<file path="src/rtl/ifns_code_rx_buffer_29.sv">
// Receive-side codeword FIFO in front of the 29-bit IFNS decoder.
// Buffers link codewords, hands them out in order over valid/ready and counts overrun drops.
module ifns_code_rx_buffer_29 #(
    parameter int CODE_W = 29,
    parameter int DEPTH  = 4,
    parameter int CNT_W  = 8
) (
    input  logic                      clock,
    input  logic                      rst_n,
    input  logic                      flush,
    input  logic                      link_valid,
    input  logic [CODE_W:1]           link_code,
    output logic                      code_valid,
    input  logic                      code_ready,
    output logic [CODE_W:1]           code_out,
    output logic [$clog2(DEPTH):0]    level,
    output logic                      full,
    output logic [CNT_W-1:0]          drop_cnt,
    input  logic                      drop_clr
);

    localparam int PTR_W = $clog2(DEPTH);
    localparam int LVL_W = PTR_W + 1;

    logic [CODE_W:1]    mem [DEPTH];
    logic [PTR_W-1:0]   wr_ptr_q, wr_ptr_d;
    logic [PTR_W-1:0]   rd_ptr_q, rd_ptr_d;
    logic [LVL_W-1:0]   level_q, level_d;
    logic [CNT_W-1:0]   drop_cnt_q, drop_cnt_d;
    logic               rd_en, wr_en, drop_en;

    assign code_valid = (level_q != '0);
    assign full       = (level_q == LVL_W'(DEPTH));
    assign level      = level_q;
    assign drop_cnt   = drop_cnt_q;
    // Gating with code_valid keeps code_out at zero after reset/flush, since the RAM is not cleared.
    assign code_out   = code_valid ? mem[rd_ptr_q] : '0;

    always_comb begin
        rd_en   = code_valid && code_ready && !flush;
        // A simultaneous read frees the slot, so a full buffer still accepts the word.
        wr_en   = link_valid && !flush && (!full || rd_en);
        drop_en = link_valid && !flush && full && !rd_en;

        wr_ptr_d   = wr_ptr_q;
        rd_ptr_d   = rd_ptr_q;
        level_d    = level_q;
        drop_cnt_d = drop_cnt_q;

        if (flush) begin
            wr_ptr_d = '0;
            rd_ptr_d = '0;
            level_d  = '0;
        end else begin
            if (wr_en) wr_ptr_d = wr_ptr_q + PTR_W'(1);
            if (rd_en) rd_ptr_d = rd_ptr_q + PTR_W'(1);
            case ({wr_en, rd_en})
                2'b10:   level_d = level_q + LVL_W'(1);
                2'b01:   level_d = level_q - LVL_W'(1);
                default: level_d = level_q;
            endcase
        end

        if (drop_clr)
            drop_cnt_d = '0;
        else if (drop_en && (drop_cnt_q != {CNT_W{1'b1}}))
            drop_cnt_d = drop_cnt_q + CNT_W'(1);
    end

    always_ff @(posedge clock or negedge rst_n) begin
        if (!rst_n) begin
            wr_ptr_q   <= '0;
            rd_ptr_q   <= '0;
            level_q    <= '0;
            drop_cnt_q <= '0;
        end else begin
            wr_ptr_q   <= wr_ptr_d;
            rd_ptr_q   <= rd_ptr_d;
            level_q    <= level_d;
            drop_cnt_q <= drop_cnt_d;
        end
    end

    always_ff @(posedge clock) begin
        if (wr_en) mem[wr_ptr_q] <= link_code;
    end

endmodule

</file>
<file path="config.mk">
export PLATFORM = asap7
export DESIGN_NAME = ifns_code_rx_buffer_29
export DESIGN_NICKNAME = d
export VERILOG_FILES = /design/src/rtl/ifns_code_rx_buffer_29.sv
export SDC_FILE = /design/constraint.sdc
export NUM_CORES = 1
export LEC_CHECK = 0
export ABC_AREA = 1
export BUFFER_PORTS_ARGS = -buffer_cell BUFx2_ASAP7_75t_R
export CORE_MARGIN = 0.75
export CORE_UTILIZATION = 27
export CORNER = BC
export CTS_CLUSTER_DIAMETER = 5
export CTS_CLUSTER_SIZE = 28
export DETAILED_ROUTE_END_ITERATION = 16
export MAX_ROUTING_LAYER = M5
export PLACE_DENSITY = 0.58
export REMOVE_ABC_BUFFERS = 1
export SKIP_LAST_GASP = 1
export SLEW_MARGIN = 20
export SYNTH_ARGS = -nofsm -noshare
export SYNTH_HDL_FRONTEND = slang
export SYNTH_SLANG_ARGS = --single-unit
</file>
<file path="constraint.sdc">
# times in ps, capacitances in fF
create_clock -name clock -period 180 [get_ports clock]
set_input_delay 9 -clock clock [delete_from_list [all_inputs] [get_ports clock]]
set_output_delay 9 -clock clock [all_outputs]
set_load 2 [all_outputs]
</file>
==> results.txt, run 1 <==
Time the final worst path needs with I/O delays and setup: 245 ps. The share of total power in combinational logic was 35.4%. The cell count after synthesis was 666. In the layout the commonest cells are 168 x BUFx2, 123 x AO21x1, 118 x OA21x2.

The worst path setup slack after routing came out at -64.8 ps. In this run, placement finished with an instance count of 894. The share of total power dissipated in the clock network is 27.7%. The y dimension of the die is 19.9 um, and the number of search-and-repair iterations in the first detailed-routing pass is 3.

For this run, the register share of the synthesized area comes to 43.4%. The share of total power in sequential cells was 37.0%. The worst setup path is captured at an output port. At the worst endpoint, the required time is 171 ps.

The run gives 0 as the remaining antenna violation count. The starting density of the core was 27.4%. In this run the register-to-register setup slack is -39 ps. Static timing analysis puts the maximum clock frequency at 4.08 GHz. The internal portion of the total power is 3.33 mW. The critical path start-end classification was reg -> out.

IR analysis of the VDD net gives a maximum drop of 9990 uV. Cell family contributing the most delay on the critical path: flip-flops. Summed over all nets, the half-perimeter wirelength after detailed placement is 1270 um.

The actual slew at the worst max-slew pin is 66.4 ps, and the insertion delay to the later sink of the worst-skew pair is 63 ps. The class of the tightest hold or removal check is in -> reg. The logs give 0 for the final hold violation count and 115 um for the routed length on M4. In this run the deepest clock path goes through 2 buffers. Counting instances, the worst hold path has a depth of 5.

End point of the worst hold path: mem[3][18]. The total wire length came out at 2170 um. Leaving out fill and tap cells, the most frequent cell in the layout is BUFx2. After synthesis, the mean cell area works out to 0.137 sq um. The category of the worst setup path launch point was a flop. The count of cells in the finished layout, fillers not included, comes to 1085. For the final database, setup skew stands at 5.67 ps. In this run the critical register-to-register path is launched from level[0]. The final critical path takes up 136% of the cycle. For this design the static power due to leakage is 89.2 nW. Entering global routing, the biggest net connects 49 pins. For this design the total switching power over the nets is 1.41 mW. The data arrival time of the critical path is 236 ps. The average wire length per cell after detail routing came out at 2.00 um. The tools report the total congestion overflow as 0. The average via count per standard cell is 6.35. The logs give 883 um for the wire length on M2 and 27 for the number of distinct library cells after synthesis. The count of clock tree sinks was 131. The fraction of synthesis flops using an asynchronous set or reset pin is 11.5%. On the critical path, the stage with the largest delay is an instance of DFFASRHQNx1.

The tools report the number of synthesis warnings as 1. The synthesized netlist occupies a cell area of 91.1 sq um. The synthesis-to-layout area growth was 40.0%. The critical path goes through INVx2, BUFx12f, AO21x1, AO21x1, AOI21x1, BUFx3. The global-route wire length before repair is 3370 um, and the number of H-tree levels is 4. The most used flip-flop cell after synthesis is DFFHQNx1. The count of maximum capacitance violations is 0, and the number of DRC violations after detailed routing is 0. 0 antenna diodes ended up in the layout. The logs give 1110 um for the M3 wire length and 0 for the final number of max-transition violations. Power per cell area: 37200 nW/um^2. After routing, the total negative slack on setup checks comes to -5122 ps.

Measured along the x axis, the die boundary spans 19.9 um. The tools report the detailed router's first-iteration violation count as 161. TritonCTS built the clock tree. The number of nets in the layout is 976, and the clock transition at the registers of the reported paths is 11 ps. The largest fanout on the critical path works out to 36.

The die covers 395 sq um. Among the stages of the critical path, the cell type that occurs most often is AO21x1. Setup repair after global routing could not meet its margin everywhere.

Cells with a size suffix above 1 make up 58.6% of the layout. The TritonCTS buffer count was 17; the number of input and output port buffers inserted was 76. The final route contains 6894 vias.

The source of the worst hold timing path is link_code[19]. The congestion estimate from routability-driven global placement came to 0.551. The core region is 332 sq um. The total setup violations reported at the end of the flow is 157, and the longest individual stage delay on the worst path is 53 ps. The tools report the number of global-route vias before repair as 6636. In this run the count of I/O pins placed on the die edge is 77.

The tools report the aggregate global-route resource usage as 8.94%. The relative slew slack is 79.3%. The register bit count reported by yosys came out at 131. The flow ran to the end, but the final reports show violations.

Count of buffer and inverter cells on the critical path: 3. The endpoint identified for the worst register-to-register timing path is mem[0][16]. OpenSTA, run right after detailed placement, puts the worst setup slack at -20.0 ps.

The tree is rooted in a BUFx4. Row generation in the floorplan step produced 67 rows. Net switching is 29.8% of the power. Measured in cells, the most critical reg-to-reg path has a length of 10.

Total power for the finished layout comes to 4.74 mW. The checks that failed: setup timing.
[power by group through the flow]
stage                     sequential [mW]  combinational (mW)  clock (mW)
final                                1.75                1.68        1.31
after global routing                 1.76                1.76        1.36
after CTS                            1.69                1.60        1.32
after detailed placement             1.71                1.37           0
after global placement               1.71                1.37           0
after floorplan                      1.73                1.04           0
[repair_timing]
item / in CTS / in global routing
gates resized for setup: 117 / 94
hold endpoints to repair: 146 / 13
setup buffers: 13 / 12
endpoints found under the setup margin: 153 / 159
hold buffers: 115 / 4
cloned: 24 / 1
pin swaps: 14 / 7
[kinds of logic (layout without fill, tap and decap cells)]
family / Yosys count / in the layout / synth area share (%)
compound gates: 287 / 287 / 31.0
simple gates: 170 / 174 / 17.0
flops: 131 / 131 / 43.4
buf+inv: 75 / 342 / 8.20
xor+xnor: 2 / 2 / 0.352
other cells: 1 / 15 / 0.0480
[worst reg2reg max path, delay by kind of cell (launching register included)]
kind / cells / stage delay [ps]
flip-flops: 1 / 50
buffers and inverters: 3 / 52
AO/OA/AOI/OAI: 2 / 34
AND/OR/NAND/NOR: 5 / 72
[registers in the layout, summed over array words and instances, names as in the netlist]
name	cells
mem	116
drop_cnt	8
level	3
rd_ptr_q	2
wr_ptr_q	2
[synth_stat cells, types with 7 or more instances]
library cell | instances | area (sq um)
OAI21x1 | 8 | 0.933
BUFx12f | 11 | 2.89
BUFx3 | 7 | 0.612
NOR2x1 | 13 | 1.14
INVx1 | 25 | 1.09
NAND2x1 | 135 | 11.8
DFFHQNx1 | 116 | 33.8
AO21x1 | 123 | 10.8
BUFx2 | 21 | 1.53
AOI21x1 | 36 | 4.20
BUFx4f | 7 | 0.816
DFFASRHQNx1 | 15 | 5.69
OA21x2 | 118 | 12.0
[worst max path at each step]
stage / from / end / slack (ps) / depth (start not counted)
2_1_floorplan: rd_ptr_q[0] / code_out[29] / -202 / 4
3_3_place_gp: level[0] / mem[1][8] / -19 / 8
6_report: rd_ptr_q[0] / code_out[15] / -65 / 6
3_5_place_dp: level[1] / mem[1][8] / -20 / 8
5_1_grt: rd_ptr_q[0] / code_out[2] / -72 / 6
4_1_cts: level[0] / code_out[19] / -53 / 8
[layout make-up]
class                   instances  area (sq um)
well taps                     134          3.91
flip-flops and latches        131          39.5
fillers                      1595           205
tie cells                      15         0.656
repair buffers                287          26.1
inverters                      26          1.31
clock buffers                  25          5.34
clock inverters                 4         0.365
multi-input cells             463          50.4
[metrics by stage]
step           instance area [sq um]  hold WS [ps]  util [%]
6_report                         128          2.43      38.4
3_5_place_dp                     101          16.7      30.3
4_1_cts                          121       0.00928      36.5
2_1_floorplan                   85.4         -7.90         -
5_1_grt                          128        0.0946      38.4
3_3_place_gp                     101          16.7      30.3
[layer usage]
| metal | share of wire [%] | up-vias | global-route usage (%) |
|---|---|---|---|
| M7 | 0 | - | - |
| M5 | 2.9 | 0 | 2.04 |
| M4 | 5.3 | 63 | 1.58 |
| M2 | 41 | 3812 | 15.5 |
| M3 | 51 | 249 | 14.3 |
| M6 | 0 | 0 | - |
| M1 | - | 2770 | - |
(Power assumes the default switching activity.)
==> run 2: changes to the inputs <==
--- a/config.mk
+++ b/config.mk
@@ -10,6 +10,7 @@
 export CORE_MARGIN = 0.75
 export CORE_UTILIZATION = 27
 export CORNER = BC
+export CTS_BUF_LIST = BUFx16f_ASAP7_75t_R
 export CTS_CLUSTER_DIAMETER = 5
 export CTS_CLUSTER_SIZE = 28
 export DETAILED_ROUTE_END_ITERATION = 16
==> run 2 against run 1 <==
Flip-flop and latch count unchanged. Non-clock buffer count shrank 34. Total power rose by 6.8%. Clock-buffer cell count is 5 lower. Critical endpoint is now code_out[19]. Maximum frequency rose by 14%. Clock skew fell by 0.77 ps. Via count down 0.93%. Sequential power is essentially flat. Largest cell class unchanged. Final area about the same. Highest routed layer unchanged. Die area unchanged. Critical path depth rose by 2. The run still ends with setup timing unresolved.
==> results.txt, run 2 (same netlist as run 1, synthesis figures left out) <==
The last weighted congestion value of the routability-driven placer is 0.551 (unchanged), and the average via count per standard cell is 6.50 (+2.3%). The depth of the worst register-to-register path is 10 (unchanged). Net switching share of the total power: 29.6% (-0.22 points). The logs give 6421 (-3.2%) for the number of global-route vias before repair and 27.4% (unchanged) for the starting density of the core. For the via total after detailed routing, the log shows 6830 (-0.93%). The final worst clock skew is 4.90 ps (-0.766 ps).

The logs give 3.57 mW (+7.1%) for the internal cell power and 0 (unchanged) for the count of maximum capacitance violations. The total setup violations reported at the end of the flow came out at 158 (+0.64%). The worst register-to-register path begins at level[1].

The overall power came out at 5.06 mW (+6.8%). The average wire length per cell after detail routing was 2.14 um (+7.1%). The remaining antenna violation count came out at 0 (unchanged).

Setup repair after global routing could not meet its margin everywhere. The share of post-route cells with drive strength above 1 works out to 56.4% (-2.2 points). The final hold violation count was 0 (unchanged).

The share of total power in combinational logic is 34.4% (-1.0 points), and the share of total power in sequential cells is 34.6% (-2.4 points). The run gives 0 (unchanged) as the number of DRC violations after detailed routing. The static leakage power was 90.7 nW (+1.7%); the number of inserted diodes was 0 (unchanged).

The category of the worst setup path launch point was a flop. Ranked by flip-flop count, first place goes to mem. For the number of H-tree levels, the log shows 4 (unchanged).

The time the final worst path needs with I/O delays and setup is 215 ps (-29.5 ps), and the relative slew slack is 79.5% (+0.22 points). The site row count was 67 (unchanged); the aggregate global-route resource usage was 8.78% (-0.16 points). The tools report the total wire length as 2250 um (+3.7%). The synthesis-to-layout area growth was 39.9% (about the same); the number of search-and-repair iterations in the first detailed-routing pass was 2 (-1).

The most common library cell in the layout ignoring fill and taps is AO21x1. The critical path in this run is classified as reg -> out. The number of cells on the worst hold path is 4 (-1). The logs give 1270 um (unchanged) for the post-detailed-placement half-perimeter wirelength and 14200 uV (+42%) for the peak ir drop on the vdd network.

The checks that failed: setup timing. The largest net degree at the start of global routing is 49 (unchanged), and the worst path setup slack after routing is -35.3 ps (+29.5 ps). The actual slew at the worst max-slew pin was 65.7 ps (-0.718 ps); the area of the placeable core was 332 sq um (unchanged). Maximum operating frequency: 4.64 GHz (+14%).

The number of input and output port buffers inserted is 76 (unchanged), and the TritonCTS buffer count is 17 (unchanged). The run gives 47 ps (-17 ps) as the insertion delay to the later sink of the worst-skew pair. The tools report the source of the worst hold timing path as link_code[28]. The share of total power in the clock network is 31.0% (+3.3 points), and the largest fanout on the critical path is 5 (-86%).

The count of clock tree sinks was 131 (unchanged); the clock transition at the registers of the reported paths was 10 ps (about the same). The minimum setup slack after placement is -20.0 ps (unchanged). The power per cell area was 39700 nW/um^2 (+6.9%); the global-route wire length before repair was 3300 um (-2.0%). The path class of the tightest hold or removal check is in -> reg. The flip-flop count of the largest register after layout came out at 116 (unchanged). The data arrival time of the critical path was 206 ps (-30 ps); the reported net switching power was 1.50 mW (+6.0%). The tools report the final number of max-transition violations as 0 (unchanged). The run gives 93 (-42%) as the detailed router's first-iteration violation count. Clock tree root buffer cell: BUFx16f. The tools report the total congestion overflow as 0 (unchanged).

For the deepest clock path buffer count, the log shows 2 (unchanged). The worst setup path is captured at an output port. For the number of nets in the layout, the log shows 942 (-3.5%).

For the floorplan die area, the log shows 395 sq um (unchanged). The critical path required time came out at 171 ps (about the same). The number of placed I/O pins was 77 (unchanged); the horizontal extent of the die was 19.9 um (unchanged). The run finished, with violations left. TritonCTS built the clock tree.

Leaving out fill and tap cells, the most frequent cells in the layout are 123 x AO21x1, 118 x OA21x2, 117 x BUFx2. The y dimension of the die came out at 19.9 um (unchanged). The critical path starts at rd_ptr_q[0].

Final period utilization: 120% (-16 points).
run 2: worst paths after layout:
path,to,slack [ps]
worst min-delay path,mem[3][27],5
worst max-delay path,code_out[19],-35
min in group asynchronous,wr_ptr_q[0],5
worst min register to register,drop_cnt[7],44
worst max register to register,mem[0][8],-34
max in group asynchronous,drop_cnt[6],157
run 2: final cells by class:
type | count | area [sq um]
Multi-Input combinational cell | 463 | 50.1
Tap cell | 134 | 3.91
Timing Repair Buffer | 253 | 24.8
Clock buffer | 20 | 6.42
Fill cell | 1589 | 205
Tie cell | 15 | 0.656
Sequential cell | 131 | 39.5
Inverter | 26 | 1.34
Clock inverter | 9 | 0.642
run 2: through the flow:
stage / std cells / utilization (%) / setup TNS [ps] / hold WS, ps / instance area [sq um]
2_1_floorplan: 631 / - / -13594 / -7.90 / 85.4
5_1_grt: 1051 / 38.4 / -5129 / 2.27 / 127
3_3_place_gp: 894 / 30.3 / -1832 / 16.7 / 101
4_1_cts: 1024 / 35.8 / -3890 / 1.41 / 119
3_5_place_dp: 894 / 30.3 / -2032 / 16.7 / 101
6_report: 1051 / 38.4 / -4148 / 5.01 / 127
run 2: power by group through the flow:
stage / clock [mW] / combinational (mW) / sequential (mW)
floorplan: 0 / 1.04 / 1.73
global placement: 0 / 1.37 / 1.71
detailed placement: 0 / 1.37 / 1.71
CTS: 1.58 / 1.57 / 1.70
global route: 1.62 / 1.82 / 1.76
finish: 1.57 / 1.74 / 1.75
run 2: layer usage:
metal | up-vias | share of wire (%) | wire (um) | track usage (%)
M1 | 2702 | - | - | -
M2 | 3772 | 39 | 885 | 15.2
M3 | 288 | 52 | 1160 | 14.0
M4 | 68 | 6.2 | 139 | 1.59
M5 | 0 | 2.7 | 61 | 1.91
M6 | 0 | 0 | 0 | -
M7 | - | 0 | 0 | -
run 2: what timing repair did:
item / 4_1_cts / 5_1_grt
setup endpoints to repair: 153 / 157
setup buffers: 11 / 20
hold endpoints to repair: 139 / 0
gates resized for setup: 111 / 115
pin swaps: 8 / 28
hold buffers: 67 / 0
gates cloned: 24 / 9
run 2: critical path, stage by stage, from the launching register on:
cell and delay, ps:
DFFASRHQNx1 43, BUFx3 19, INVx4 8, BUFx6f 15, BUFx12f 14, AO21x1 15, AO21x1 17, AOI21x1 11
BUFx3 16
==> run 3: changes to the inputs <==
--- a/config.mk
+++ b/config.mk
@@ -15,7 +15,7 @@
 export CTS_CLUSTER_SIZE = 28
 export DETAILED_ROUTE_END_ITERATION = 16
 export MAX_ROUTING_LAYER = M5
-export PLACE_DENSITY = 0.58
+export PLACE_DENSITY = 0.57
 export REMOVE_ABC_BUFFERS = 1
 export SKIP_LAST_GASP = 1
 export SLEW_MARGIN = 20
==> constraint.sdc (replaced) <==
# times in ps, capacitances in fF
create_clock -name clock -period 270 [get_ports clock]
set_input_delay 13.5 -clock clock [delete_from_list [all_inputs] [get_ports clock]]
set_output_delay 13.5 -clock clock [all_outputs]
set_load 2 [all_outputs]
==> run 3 against run 2 <==
The run now ends clean. Clock skew is 1.1 ps lower. Core utilization is 5.6 points lower. Sequential share of layout area is 5.3 points higher. Total power is 39% lower. Clock power is 34% lower. Via count is 11% lower. Final area is 15% lower. Non-clock buffer count is 94 lower. Worst setup slack better by 48 ps. Largest power group unchanged.
==> results.txt, run 3 (same netlist as run 1, synthesis figures left out) <==
The run finished with clean final reports. The logs give 6108 (-11%) for the via total after detailed routing and 3.89 GHz for the maximum operating frequency. The tools report the relative slew slack as 62.8% (-17 points). The average via count per standard cell was 6.40 (-1.6%); the overall power was 3.06 mW (-39%). The deepest clock path buffer count was 2 (unchanged); the depth of the worst register-to-register path was 8 (-2). The peak ir drop on the vdd network was 8750 uV (-38%). The run gives 1170 um (-8.2%) as the post-detailed-placement half-perimeter wirelength. TritonCTS built the clock tree.

The average wire length per cell after detail routing was 1.91 um (-11%). The most common library cell in the layout ignoring fill and taps is BUFx2. The largest net degree at the start of global routing was 61 (+24%). Compared with the post-synthesis result, the final layout area differs by 19.5%.

The y dimension of the die was 19.9 um (unchanged). The final critical path takes up 95.3% of the cycle. Starting density of the core: 27.4% (unchanged).

The site row count came out at 67 (unchanged). Number of global-route vias before repair: 5774 (-10%). The tools report the critical path required time as 257 ps (+85 ps). For the total setup violations reported at the end of the flow, the log shows 0 (-100%). For the count of maximum capacitance violations, the log shows 0 (unchanged). The critical path is of the reg -> out type. For the global-route wire length before repair, the log shows 2900 um (-12%). Aggregate global-route resource usage: 7.61% (-1.2 points).

In the layout the commonest cells are 140 x BUFx2, 135 x NAND2x1, 123 x AO21x1. The run gives 0 (unchanged) as the final hold violation count. The number of inserted diodes was 0 (unchanged).

The tools report the endpoint of the worst setup timing path as code_out[3]. The floorplan die area is 395 sq um (unchanged), and the cell count after placement is 857 (-4.1%). The register with the most flip-flops is mem.

The logs give 46 ps (about the same) for the insertion delay to the later sink of the worst-skew pair and 77 (unchanged) for the number of placed I/O pins. Number of input and output port buffers inserted: 76 (unchanged). The area of the placeable core is 332 sq um (unchanged), and the flip-flop count of the largest register after layout is 116 (unchanged). The power per cell area is 28100 nW/um^2 (-29%). The horizontal extent of the die is 19.9 um (unchanged).

For the remaining antenna violation count, the log shows 0 (unchanged). The TritonCTS buffer count was 17 (unchanged); the largest fanout on the critical path was 29 (+24). The tools report the total wire length as 1820 um (-19%). The count of clock tree sinks is 131 (unchanged). Data arrival time of the critical path: 244 ps (+38 ps). The category of the worst setup path launch point was a flop. In this run the clock root is driven by a BUFx16f. The number of H-tree levels came out at 4 (unchanged). The smallest clock period supported by the final layout is computed as 257 ps. For the final total negative setup slack, the log shows 0 ps (+4148 ps).

The tools report the number of search-and-repair iterations in the first detailed-routing pass as 3 (+1). The critical path starts at level[0]. The reg-to-reg critical path endpoint was mem[3][11]. The detailed router's first-iteration violation count was 99 (+6.5%); the slack of the worst reg-to-reg path was 35 ps (+69 ps). The logs give 0.543 (-1.4%) for the last weighted congestion value of the routability-driven placer and 844 (-10%) for the number of nets in the layout. The number of DRC violations after detailed routing was 0 (unchanged).

The worst setup path is captured at an output port. The final non-filler cell total was 955 (-9.1%); the total congestion overflow was 0 (unchanged). The hold slack is 3.03 ps (-1.99 ps).

Setup repair after global routing left no endpoint under its margin. For the final number of max-transition violations, the log shows 0 (unchanged). The startpoint of the worst-slack reg-to-reg timing path is level[0].

Static leakage power: 66.3 nW (-27%). The clock transition at the registers of the reported paths works out to 9 ps (about the same). The tools report the final worst clock skew as 3.84 ps (-1.06 ps). Class of the tightest hold or removal check: in -> reg. The actual slew at the worst max-slew pin is 119 ps (+53.3 ps), and the share of post-route cells with drive strength above 1 is 39.6% (-17 points).
-- run 3: worst min path at each step --
stage	depth (start not counted)	endpoint	start	slack [ps]
floorplan	0	drop_cnt[0]	rst_n	-3
global placement	1	level[0]	rst_n	20
detailed placement	1	level[0]	rst_n	20
CTS	4	drop_cnt[7]	drop_clr	0.08
global route	4	drop_cnt[6]	drop_clr	2
finish	4	drop_cnt[0]	drop_clr	3
-- run 3: timing repair --
action / CTS / global route
endpoints found under the setup margin: 0 / 4
hold buffers: 64 / 0
resized for setup: 0 / 0
setup buffers: 0 / 3
hold endpoints to repair: 140 / 0
-- run 3: where the power goes --
part           leakage, nW  internal, mW  switching [mW]  total, mW
clock network         6.88         0.663           0.376       1.04
registers             17.5          1.00           0.121       1.12
logic                 41.9         0.494           0.409      0.903
total                 66.3          2.16           0.906       3.06
-- run 3: critical path: stages, from the launching register on --
cell	delay, ps
DFFASRHQNx1	55
NAND2x2	22
INVx1	18
NAND2x1	14
INVx1	11
BUFx6f	25
AOI21x1	18
BUFx2	18
-- run 3: area by class of cell --
cell class / count / area [sq um]
Inverter: 26 / 1.20
Tap cell: 134 / 3.91
Tie cell: 15 / 0.656
Clock inverter: 12 / 0.962
Sequential cell: 131 / 39.5
Multi-Input combinational cell: 459 / 44.1
Clock buffer: 19 / 6.09
Timing Repair Buffer: 159 / 12.5
Fill cell: 1598 / 223
-- run 3: routing by layer --
layer	up-vias	GRT usage (%)	wire length, um
M1	2504	-	-
M5	0	2.14	70
M6	0	-	0
M3	197	11.1	846
M2	3348	13.7	809
M4	59	1.72	95
M7	-	-	0
-- run 3: stage by stage --
stage               worst slack (ps)  cell area, sq um  utilization (%)
floorplan                       -117              85.4                -
global placement                38.5              96.9             29.2
detailed placement              37.9              96.9             29.2
CTS                             6.63               109             32.7
global route                   0.949               109             32.8
finish                          12.7               109             32.8
